`src/rtl/conv_vect_sched.sv`:
```
// Input scheduler for the serial 1x1 conv stage: replays each input value once per output
// channel, adds sop/eop/sof/eof framing, and inserts an idle gap after every pixel.
module conv_vect_sched #(
  parameter int unsigned DATA_WIDTH = 8,
  parameter int unsigned IN_CH      = 8,
  parameter int unsigned OUT_CH     = 3,
  parameter int unsigned STRING_LEN = 224,
  parameter int unsigned STRING_NUM = 224,
  parameter int unsigned GAP_CYCLES = 2
) (
  input  logic                  clk,
  input  logic                  reset,
  input  logic [DATA_WIDTH-1:0] in_data_i,
  input  logic                  in_valid_i,
  input  logic                  in_sof_i,
  output logic                  in_ready_o,
  output logic [DATA_WIDTH-1:0] data_o,
  output logic                  valid_o,
  output logic                  sop_o,
  output logic                  eop_o,
  output logic                  sof_o,
  output logic                  eof_o,
  output logic                  busy_o,
  output logic                  err_o
);

  localparam int unsigned REP_W = (OUT_CH > 1)     ? $clog2(OUT_CH)     : 1;
  localparam int unsigned CH_W  = (IN_CH > 1)      ? $clog2(IN_CH)      : 1;
  localparam int unsigned PIX_W = (STRING_LEN > 1) ? $clog2(STRING_LEN) : 1;
  localparam int unsigned ROW_W = (STRING_NUM > 1) ? $clog2(STRING_NUM) : 1;
  localparam int unsigned GAP_W = (GAP_CYCLES > 1) ? $clog2(GAP_CYCLES) : 1;

  localparam logic [REP_W-1:0] REP_LAST = REP_W'(OUT_CH - 1);
  localparam logic [CH_W-1:0]  CH_LAST  = CH_W'(IN_CH - 1);
  localparam logic [PIX_W-1:0] PIX_LAST = PIX_W'(STRING_LEN - 1);
  localparam logic [ROW_W-1:0] ROW_LAST = ROW_W'(STRING_NUM - 1);
  localparam logic [GAP_W-1:0] GAP_LAST = GAP_W'(GAP_CYCLES - 1);
  localparam bit               HAS_GAP  = (GAP_CYCLES != 0);

  typedef enum logic [1:0] {
    IDLE = 2'd0,
    RUN  = 2'd1,
    GAP  = 2'd2
  } state_e;

  state_e                state_q, state_d;
  logic [REP_W-1:0]      rep_cnt_q, rep_cnt_d;
  logic [CH_W-1:0]       ch_cnt_q, ch_cnt_d;
  logic [PIX_W-1:0]      pix_cnt_q, pix_cnt_d;
  logic [ROW_W-1:0]      row_cnt_q, row_cnt_d;
  logic [GAP_W-1:0]      gap_cnt_q, gap_cnt_d;
  logic [DATA_WIDTH-1:0] hold_q, hold_d;
  logic [DATA_WIDTH-1:0] data_q, data_d;
  logic                  valid_q, valid_d;
  logic                  sop_q, sop_d;
  logic                  eop_q, eop_d;
  logic                  sof_q, sof_d;
  logic                  eof_q, eof_d;
  logic                  busy_q, busy_d;
  logic                  err_q, err_d;

  logic rep_last, ch_last, pix_last, row_last, gap_last;
  logic accept;

  assign rep_last = (rep_cnt_q == REP_LAST);
  assign ch_last  = (ch_cnt_q == CH_LAST);
  assign pix_last = (pix_cnt_q == PIX_LAST);
  assign row_last = (row_cnt_q == ROW_LAST);
  assign gap_last = (gap_cnt_q == GAP_LAST);

  // Ready depends only on registered state, so upstream valid can never loop back into it
  always_comb begin
    in_ready_o = 1'b0;
    if (state_q == IDLE) begin
      in_ready_o = 1'b1;
    end else if (state_q == RUN && rep_last) begin
      in_ready_o = !(ch_last && HAS_GAP);
    end
  end

  assign accept = in_valid_i & in_ready_o;

  // Next state: counters advance on the last repeat whether or not a new word follows
  always_comb begin
    state_d   = state_q;
    rep_cnt_d = rep_cnt_q;
    ch_cnt_d  = ch_cnt_q;
    pix_cnt_d = pix_cnt_q;
    row_cnt_d = row_cnt_q;
    gap_cnt_d = gap_cnt_q;
    hold_d    = hold_q;
    err_d     = 1'b0;

    unique case (state_q)
      IDLE: ;
      RUN: begin
        if (!rep_last) begin
          rep_cnt_d = rep_cnt_q + REP_W'(1);
        end else begin
          if (ch_last) begin
            ch_cnt_d = '0;
            if (pix_last) begin
              pix_cnt_d = '0;
              row_cnt_d = row_last ? '0 : row_cnt_q + ROW_W'(1);
            end else begin
              pix_cnt_d = pix_cnt_q + PIX_W'(1);
            end
          end else begin
            ch_cnt_d = ch_cnt_q + CH_W'(1);
          end
          if (ch_last && HAS_GAP) begin
            state_d   = GAP;
            gap_cnt_d = '0;
          end else begin
            state_d = IDLE;
          end
        end
      end
      GAP: begin
        if (gap_last) begin
          state_d = IDLE;
        end else begin
          gap_cnt_d = gap_cnt_q + GAP_W'(1);
        end
      end
      default: state_d = IDLE;
    endcase

    if (accept) begin
      hold_d    = in_data_i;
      rep_cnt_d = '0;
      state_d   = RUN;
      // A frame start arriving off the frame origin realigns the position counters
      if (in_sof_i && (ch_cnt_d != '0 || pix_cnt_d != '0 || row_cnt_d != '0)) begin
        ch_cnt_d  = '0;
        pix_cnt_d = '0;
        row_cnt_d = '0;
        err_d     = 1'b1;
      end
    end
  end

  // Output beat for the next cycle, decoded from the next-state counters
  always_comb begin
    valid_d = (state_d == RUN);
    data_d  = valid_d ? hold_d : '0;
    sop_d   = valid_d && ch_cnt_d == '0 && rep_cnt_d == '0 && pix_cnt_d == '0;
    eop_d   = valid_d && ch_cnt_d == CH_LAST && rep_cnt_d == REP_LAST && pix_cnt_d == PIX_LAST;
    sof_d   = sop_d && row_cnt_d == '0;
    eof_d   = eop_d && row_cnt_d == ROW_LAST;
    busy_d  = (state_d != IDLE);
  end

  always_ff @(posedge clk or posedge reset) begin
    if (reset) begin
      state_q   <= IDLE;
      rep_cnt_q <= '0;
      ch_cnt_q  <= '0;
      pix_cnt_q <= '0;
      row_cnt_q <= '0;
      gap_cnt_q <= '0;
      hold_q    <= '0;
      data_q    <= '0;
      valid_q   <= 1'b0;
      sop_q     <= 1'b0;
      eop_q     <= 1'b0;
      sof_q     <= 1'b0;
      eof_q     <= 1'b0;
      busy_q    <= 1'b0;
      err_q     <= 1'b0;
    end else begin
      state_q   <= state_d;
      rep_cnt_q <= rep_cnt_d;
      ch_cnt_q  <= ch_cnt_d;
      pix_cnt_q <= pix_cnt_d;
      row_cnt_q <= row_cnt_d;
      gap_cnt_q <= gap_cnt_d;
      hold_q    <= hold_d;
      data_q    <= data_d;
      valid_q   <= valid_d;
      sop_q     <= sop_d;
      eop_q     <= eop_d;
      sof_q     <= sof_d;
      eof_q     <= eof_d;
      busy_q    <= busy_d;
      err_q     <= err_d;
    end
  end

  assign data_o  = data_q;
  assign valid_o = valid_q;
  assign sop_o   = sop_q;
  assign eop_o   = eop_q;
  assign sof_o   = sof_q;
  assign eof_o   = eof_q;
  assign busy_o  = busy_q;
  assign err_o   = err_q;

endmodule

```
`config.mk`:
```
export PLATFORM = asap7
export DESIGN_NAME = conv_vect_sched
export DESIGN_NICKNAME = d
export VERILOG_FILES = /design/src/rtl/conv_vect_sched.sv
export SDC_FILE = /design/constraint.sdc
export NUM_CORES = 1
export LEC_CHECK = 0
export BUFFER_PORTS_ARGS = -buffer_cell BUFx3_ASAP7_75t_R
export CORE_MARGIN = 3
export CORE_UTILIZATION = 59
export CORNER = TC
export CTS_CLUSTER_DIAMETER = 50
export DETAILED_ROUTE_END_ITERATION = 8
export MAX_ROUTING_LAYER = M5
export PLACE_DENSITY_LB_ADDON = 0.2
export SLEW_MARGIN = 15
export SYNTH_ARGS = -nofsm -noshare
export SYNTH_HDL_FRONTEND = slang
export SYNTH_SLANG_ARGS = --single-unit
export TNS_END_PERCENT = 20
```
`constraint.sdc`:
```
# times in ps, capacitances in fF
create_clock -name clk -period 1165 [get_ports clk]
set_clock_uncertainty 15 [all_clocks]
set_input_delay 174.75 -clock clk [delete_from_list [all_inputs] [get_ports clk]]
set_output_delay 174.75 -clock clk [all_outputs]
set_load 5 [all_outputs]
```
==> key figures, run 1 <==
Run status
  – Status: finished, final reports clean

STA
  – Rel. slew slack: 0.419
  – Fin Setup TNS: 0 ps
  – Max Freq: 2070 MHz
  – Hold slack: 54.9 ps
  – Count of final setup violators: 0
  – Final hold violation count: 0
  – Tcrit/Tclk final: 0.415
  – Slew @ Worst Pin: 186 ps
  – Max-slew violation count: 0
  – Setup ws final: 682 ps
  – RSZ-0062 raised after global routing: false
  – Min Tclk post-route: 483 ps

Routing
  – Routed vias/inst: 6.21
  – Routed vias: 2262
  – Antenna-violating nets left: 0
  – DRT iter0 DRCs: 80
  – First-pass iteration count of the detailed router: 4
  – Post-Route WL: 610 um
  – WL per Instance: 1.68 um
  – Drc violations: 0

Power and ir drop
  – Pwr/cell area: 3910 mW/mm^2
  – Total power: 159 uW
  – Cell leakage power: 27.8 nW
  – Peak supply drop: 968 uV

Clock network
  – Htree depth: 2
  – CTS tree: done
  – Postcts setup bufs: 0
  – Clock Path Buffers: 2
  – Worst-skew pair later-pin latency: 54 ps
  – Clk root buf: BUFx2
  – Post-CTS sizing: 0
  – Clock-pin transition on the worst setup and hold timing paths: 38 ps
  – CTS Buf Count: 5
  – Num Clock Sinks: 46
  – Hold_buf cts: 0

Synthesis
  – Most used DFF post-synth: DFFASRHQNx1
  – Mapped Area: 35.3 um^2
  – Yosys reg bits: 46
  – Seq/Total Area, Yosys: 0.494
  – Avg Cell Area, Syn: 0.146 um^2
  – YS warnings: 1
  – Synth area leaders: DFFASRHQNx1 49%, NOR2x1 5.5%, AND2x2 5.0%, AO21x1 4.2%, OR3x1 3.7%
  – Cell taking the most area after synthesis: DFFASRHQNx1
  – Ys async rst share: 1.00
  – Post-synth top area share: 0.494
  – Mapped Cells: 242
  – Distinct cells, synth: 31

Global routing
  – First-pass GRT wire length: 1050 um
  – Largest net degree at the start of global routing: 47
  – Vias in the first global route: 2257
  – Grt ovf: 0
  – Total GRT Usage: 0.0534

Placed design
  – Global placement routability congestion: 0.616
  – Dpl cell area: 40.2 um^2
  – Buffers on Ports: 27
  – Cells after DPL: 357
  – Dpl ws: 694 ps
  – HPWL Detailed: 478 um

Cells and area
  – Nets: 322
  – Commonest non-fill, non-tap cells in the layout: 46 x DFFASRHQNx1, 46 x TIEHIx1, 27 x INVx1, 27 x BUFx3, 22 x NOR2x1
  – Post-layout util: 0.728
  – Final Instance Count excl. Fillers: 364
  – Fillers: 295
  – # diodes: 0
  – Area grow syn2layout: 15.4%
  – Layout cell share with drive strength beyond 1: 0.277
  – Design Area, Final: 40.7 um^2

Floorplan
  – Die Y: 13.7 um
  – Die Span X: 13.7 um
  – Die area: 189 um^2
  – Core Area: 55.9 um^2
  – Num ports: 28
  – # rows: 27
  – Initial Utilization: 0.631

Critical path
  – Setup crit end kind: flop
  – Critical Path RT: 1190 ps
  – Crit path DAT: 508 ps
  – Worst setup path category: flop to flop
  – Critical Path Fanout Max: 15
  – Reg-to-reg slack, setup: 682 ps
  – Critical Path Start Type: flop

Run
  – Max-cap check violation count: 0

Min path
  – Worst Hold Class: flop to flop
registers in the layout (all words and copies together) (netlist names), 2 cells and up:
register	cells
pix_cnt_q	8
hold_q	8
rep_cnt_q	2
ch_cnt_q	3
data_o	8
row_cnt_q	8
power by group:
| part | internal [mW] | total (mW) | switching, mW | leakage (nW) |
|---|---|---|---|---|
| clock network | 0.00608 | 0.0195 | 0.0134 | 0.477 |
| logic | 0.0364 | 0.0762 | 0.0398 | 20.2 |
| registers | 0.0545 | 0.0635 | 0.00902 | 7.13 |
| total | 0.0970 | 0.159 | 0.0623 | 27.8 |
synth_stat cells (2+ instances only):
cell type / count
OA21x2: 8
OA211x2: 2
XOR2x2: 5
AND5x1: 4
AND3x1: 13
BUFx2: 8
OAI21x1: 3
NAND2x1: 8
XNOR2x2: 6
DFFASRHQNx1: 46
OR3x1: 15
OR2x2: 6
AND3x2: 2
AO21x1: 17
BUFx6f: 2
AND4x1: 3
NOR2x1: 22
NAND3x1: 2
OR5x1: 6
AOI21x1: 2
OR4x1: 6
AND2x2: 20
INVx1: 28
worst max-delay path, stage by stage (launching register included):
cell and delay (ps):
DFFASRHQNx1 82, OR3x1 39, OR5x1 94, OR4x1 62, OR4x1 40, AND2x2 24
AND3x1 17, AO21x2 40, INVx2 24, OA21x2 27
metal layers:
| layer | up-vias | global-route usage | routed length (um) |
|---|---|---|---|
| M2 | 1219 | 0.0839 | 218 |
| M3 | 117 | 0.0819 | 297 |
| M6 | 0 | - | 0 |
| M7 | - | - | 0 |
| M4 | 30 | 0.0144 | 51 |
| M1 | 896 | - | - |
| M5 | 0 | 0.0197 | 43 |
layout make-up:
type	instances	area (um^2)	area share
multi-input cells	155	15.5	0.381
clock buffers	7	0.510	0.0125
flip-flops and latches	46	17.4	0.428
repair buffers	27	2.36	0.0580
well taps	54	1.57	0.0387
tie cells	46	2.01	0.0494
inverters	29	1.30	0.0319
path summary, 6_finish.rpt:
kind	startpoint	endpoint	cells after the start
worst max-delay path	ch_cnt_q[2]	sop_o	9
worst min-delay path	gap_cnt_q	gap_cnt_q	2
worst max register to register	ch_cnt_q[2]	sop_o	9
worst min register to register	gap_cnt_q	gap_cnt_q	2
max in group asynchronous	reset	row_cnt_q[0]	2
min in group asynchronous	reset	row_cnt_q[4]	2
cells by family (layout without fill, tap and decap cells):
| group | count (synthesis) | in the layout | share of synthesized area |
|---|---|---|---|
| buffers and inverters | 40 | 63 | 0.0645 |
| other | 1 | 46 | 0.00124 |
| DFF | 46 | 46 | 0.494 |
| AOI/OAI and AO/OA | 36 | 36 | 0.103 |
| and+or+nand+nor | 108 | 108 | 0.287 |
| xor gates and xnor gates | 11 | 11 | 0.0500 |
(Power assumes the default switching activity.)
==> run 2: changes to the inputs <==
Clock period 1165 ps to 490 ps, I/O delays scaled along.
==> run 2 against run 1 <==
  * Combinational power up 140%
  * Non-clock buffer count up 4
  * Power up 140%
  * Sequential cell count unchanged
  * Largest cell class unchanged
  * First-iteration DRC count down 45%
  * Highest routed layer unchanged
==> key figures, run 2 (synthesis gave the netlist of run 1 again) <==
Run status
  – Status: finished, final reports clean

Critical path
  – Critical path's slowest cell: DFFASRHQNx1
  – Setup crit end kind: flop
  – Crit path DAT: 489 ps
  – Critical Path RT: 516 ps
  – Critical Path Fanout Max: 13
  – Reg-to-reg slack, setup: 27 ps
  – Cell chain of the critical path: OR3x1, OR5x1, BUFx3, NOR3x1, AND4x1, NOR2x1, AND3x1, AO21x2, INVx2, OA21x2
  – Critical Path Start Type: flop
  – CP peak stage delay: 82 ps
  – Worst setup path category: flop to flop

Routing
  – Highest Signal Layer: M5
  – First-pass iteration count of the detailed router: 4
  – Antenna-violating nets left: 0
  – Routed vias/inst: 6.12
  – WL M2: 216 um
  – M4 routed WL: 44 um
  – Routed vias: 2257
  – Post-Route WL: 618 um
  – WL per Instance: 1.67 um
  – DRT iter0 DRCs: 44
  – Wire length on M3: 316 um
  – Drc violations: 0

Cells and area
  – Layout cell share with drive strength beyond 1: 0.289
  – # diodes: 0
  – Nets: 326
  – Final Instance Count excl. Fillers: 369
  – Design Area, Final: 41.2 um^2
  – Area grow syn2layout: 16.7%
  – Post-layout util: 0.736
  – Commonest non-fill, non-tap cells in the layout: 46 x DFFASRHQNx1, 46 x TIEHIx1, 31 x BUFx3

Floorplan
  – # rows: 27
  – Die Y: 13.7 um
  – Initial Utilization: 0.631
  – Core Area: 55.9 um^2
  – Die Span X: 13.7 um
  – Num ports: 28
  – Die area: 189 um^2

STA
  – Slew @ Worst Pin: 193 ps
  – Max-slew violation count: 0
  – Rel. slew slack: 0.397
  – Hold slack: 14.0 ps
  – RSZ-0062 raised after global routing: false
  – Setup ws final: 26.9 ps
  – Tcrit/Tclk final: 0.945
  – Min Tclk post-route: 463 ps
  – Fin Setup TNS: 0 ps
  – Final hold violation count: 0
  – Count of final setup violators: 0
  – Max Freq: 2160 MHz

Placed design
  – HPWL Detailed: 486 um
  – Dpl ws: 37.6 ps
  – Buffers on Ports: 27
  – Global placement routability congestion: 0.607
  – Cells after DPL: 361
  – Dpl cell area: 40.6 um^2

Min path
  – Worst Hold Class: primary input to flop

Power and ir drop
  – Pwr/cell area: 9330 mW/mm^2
  – Peak supply drop: 1980 uV
  – Total power: 384 uW
  – Cell leakage power: 28.6 nW

Clock network
  – Clock-pin transition on the worst setup and hold timing paths: 44 ps
  – Num Clock Sinks: 46
  – CTS tree: done
  – Postcts setup bufs: 0
  – Post-CTS sizing: 0
  – Htree depth: 2
  – CTS Buf Count: 5
  – Worst-skew pair later-pin latency: 58 ps
  – Clk root buf: BUFx2
  – Clock Path Buffers: 2
  – Hold_buf cts: 0

Global routing
  – Grt ovf: 0
  – First-pass GRT wire length: 1030 um
  – Largest net degree at the start of global routing: 47
  – Vias in the first global route: 2208
  – Total GRT Usage: 0.0527

Run
  – Max-cap check violation count: 0
-- run 2: changes by cell type in the layout (fill, tap and decap cells not counted), sizes merged --
cell	change
BUF	+3
INV	+2
-- run 2: layout make-up --
| cell class | instances | area [um^2] |
|---|---|---|
| Clock inverter | 2 | 0.160 |
| Timing Repair Buffer | 31 | 2.71 |
| Tap cell | 54 | 1.57 |
| Inverter | 29 | 1.30 |
| Multi-Input combinational cell | 155 | 15.5 |
| Clock buffer | 6 | 0.437 |
| Tie cell | 46 | 2.01 |
| Sequential cell | 46 | 17.4 |
| Fill cell | 281 | 14.7 |
-- run 2: final timing paths --
check	startpoint	endpoint	cells past startpoint
max	ch_cnt_q[1]	sop_o	10
min	in_data_i[1]	hold_q[1]	2
max reg2reg	ch_cnt_q[1]	sop_o	10
min reg2reg	gap_cnt_q	state_q[1]	1
max in group asynchronous	reset	eof_o	2
min in group asynchronous	reset	busy_o	2
-- run 2: per-layer routing --
layer,GRT usage,vias up
M1,-,905
M6,-,0
M3,0.0830,113
M4,0.0144,27
M2,0.0799,1212
M7,-,-
M5,0.0195,0
-- run 2: worst max-delay path: cells and delay by family, from the launching register on --
kind / cells / cell delay [ps]
and+or+nand+nor: 6 / 218
buffers and inverters: 2 / 63
AOI/OAI and AO/OA: 2 / 67
DFF: 1 / 82
-- run 2: power breakdown --
group	leakage (nW)	switching (mW)	total, mW	internal (mW)
Sequential	7.13	0.0183	0.148	0.129
Clock	0.588	0.0357	0.0500	0.0143
Combinational	20.9	0.0980	0.186	0.0885
Total	28.6	0.152	0.384	0.232
==> run 3: changes to the inputs <==
Settings changed: CORE_MARGIN 3 to 1.
==> run 3 against run 2 <==
  * Combinational power barely moved
  * Cell count rose by 0.81%
  * Hold slack got worse by 0.83 ps
  * First-iteration DRC count fell by 9.1%
  * Sequential power barely moved
  * Critical path type unchanged
  * Largest cell class unchanged
==> key figures, run 3 (synthesis gave the netlist of run 1 again) <==
Run status
  – Status: finished, final reports clean

Min path
  – Worst Hold Class: primary input to flop
  – Worst hold start: in_data_i[7]

Routing
  – Post-Route WL: 540 um
  – WL per Instance: 1.45 um
  – Wire length on M3: 272 um
  – Routed vias: 2290
  – Antenna-violating nets left: 0
  – Routed vias/inst: 6.16
  – First-pass iteration count of the detailed router: 4
  – WL M2: 207 um
  – M4 routed WL: 36 um
  – Drc violations: 0
  – DRT iter0 DRCs: 40

STA
  – Max-slew violation count: 0
  – Tcrit/Tclk final: 0.950
  – Fin Setup TNS: 0 ps
  – Slew @ Worst Pin: 199 ps
  – Count of final setup violators: 0
  – Rel. slew slack: 0.378
  – Setup ws final: 24.3 ps
  – Final hold violation count: 0
  – Max Freq: 2150 MHz
  – Min Tclk post-route: 466 ps
  – RSZ-0062 raised after global routing: false

Power and ir drop
  – Pwr/cell area: 9240 mW/mm^2
  – Cell leakage power: 28.8 nW
  – Total power: 382 uW
  – Peak supply drop: 2060 uV

Clock network
  – Worst-skew pair later-pin latency: 58 ps
  – Num Clock Sinks: 46
  – Post-CTS sizing: 0
  – Postcts setup bufs: 0
  – CTS tree: done
  – Clock Path Buffers: 2
  – Clk root buf: BUFx2
  – Htree depth: 2
  – Hold_buf cts: 0
  – Clock-pin transition on the worst setup and hold timing paths: 44 ps
  – CTS Buf Count: 5

Floorplan
  – Die Span X: 9.73 um
  – Num ports: 28
  – Die area: 94.7 um^2
  – Die Y: 9.73 um
  – Initial Utilization: 0.609
  – Core Area: 58.0 um^2
  – # rows: 28

Cells and area
  – # diodes: 0
  – Area grow syn2layout: 17.1%
  – Layout cell share with drive strength beyond 1: 0.291
  – Nets: 327
  – Commonest non-fill, non-tap cells in the layout: 46 x DFFASRHQNx1, 46 x TIEHIx1, 32 x BUFx3

Placed design
  – Dpl ws: 31.8 ps
  – Global placement routability congestion: 0.606
  – Buffers on Ports: 27
  – HPWL Detailed: 413 um

Global routing
  – First-pass GRT wire length: 925 um
  – Vias in the first global route: 2138
  – Grt ovf: 0
  – Largest net degree at the start of global routing: 47
  – Total GRT Usage: 0.0953

Critical path
  – Critical Path Fanout Max: 13
  – Critical Path RT: 516 ps
  – Setup crit end kind: flop
  – Cell chain of the critical path: OR3x1, OR5x1, BUFx3, NOR3x1, AND4x1, NOR2x1, AND3x1, AO21x2, INVx2, OA21x2
  – Critical Path Start Type: flop
  – Critical path's slowest cell: OR5x1
  – Worst Path Buf+Inv: 2
  – Worst Setup SP: ch_cnt_q[2]
  – Crit path DAT: 492 ps
  – Worst setup path category: flop to flop
  – Worst r2r src: ch_cnt_q[2]
  – CP peak stage delay: 82 ps
  – CP top delay family: simple AND/OR/NAND/NOR gates

Run
  – Max-cap check violation count: 0
-- run 3: changes by cell type in the layout (fill, tap and decap cells not counted) --
cell / before / now
BUFx3: 31 / 32
-- run 3: stage by stage --
stage | util | hold slack (ps) | instances | instance area [um^2]
finish | 0.713 | 13.2 | 372 | 41.3
global route | 0.713 | 10.6 | 372 | 41.3
CTS | 0.713 | 13.1 | 372 | 41.3
detailed placement | 0.702 | 55.1 | 364 | 40.7
global placement | 0.702 | 55.6 | 364 | 40.7
floorplan | - | 52.5 | 287 | 37.3
-- run 3: power by group --
| group | total (mW) | switching [mW] | internal (mW) |
|---|---|---|---|
| logic | 0.185 | 0.0964 | 0.0884 |
| registers | 0.147 | 0.0179 | 0.129 |
| clock network | 0.0495 | 0.0352 | 0.0143 |
| total | 0.382 | 0.150 | 0.232 |
-- run 3: final cells by class --
type | count | area (um^2)
Clock buffer | 6 | 0.437
Clock inverter | 2 | 0.160
Fill cell | 308 | 16.7
Inverter | 29 | 1.30
Multi-Input combinational cell | 155 | 15.5
Sequential cell | 46 | 17.4
Tap cell | 56 | 1.63
Tie cell | 46 | 2.01
Timing Repair Buffer | 32 | 2.80
-- run 3: path summary, 6_finish.rpt --
check,slack (ps),cells past startpoint,endpoint
max in group asynchronous,377,2,pix_cnt_q[5]
min in group asynchronous,38,2,data_o[2]
setup / recovery,24,10,sop_o
hold / removal,13,2,hold_q[7]
hold reg to reg,55,2,gap_cnt_q
setup reg to reg,24,10,sop_o
-- run 3: per-layer routing --
layer / global-route usage / share of wire
M2: 0.163 / 0.38
M3: 0.147 / 0.50
M4: 0.0181 / 0.067
M5: 0.0308 / 0.044
M6: - / 0
M7: - / 0
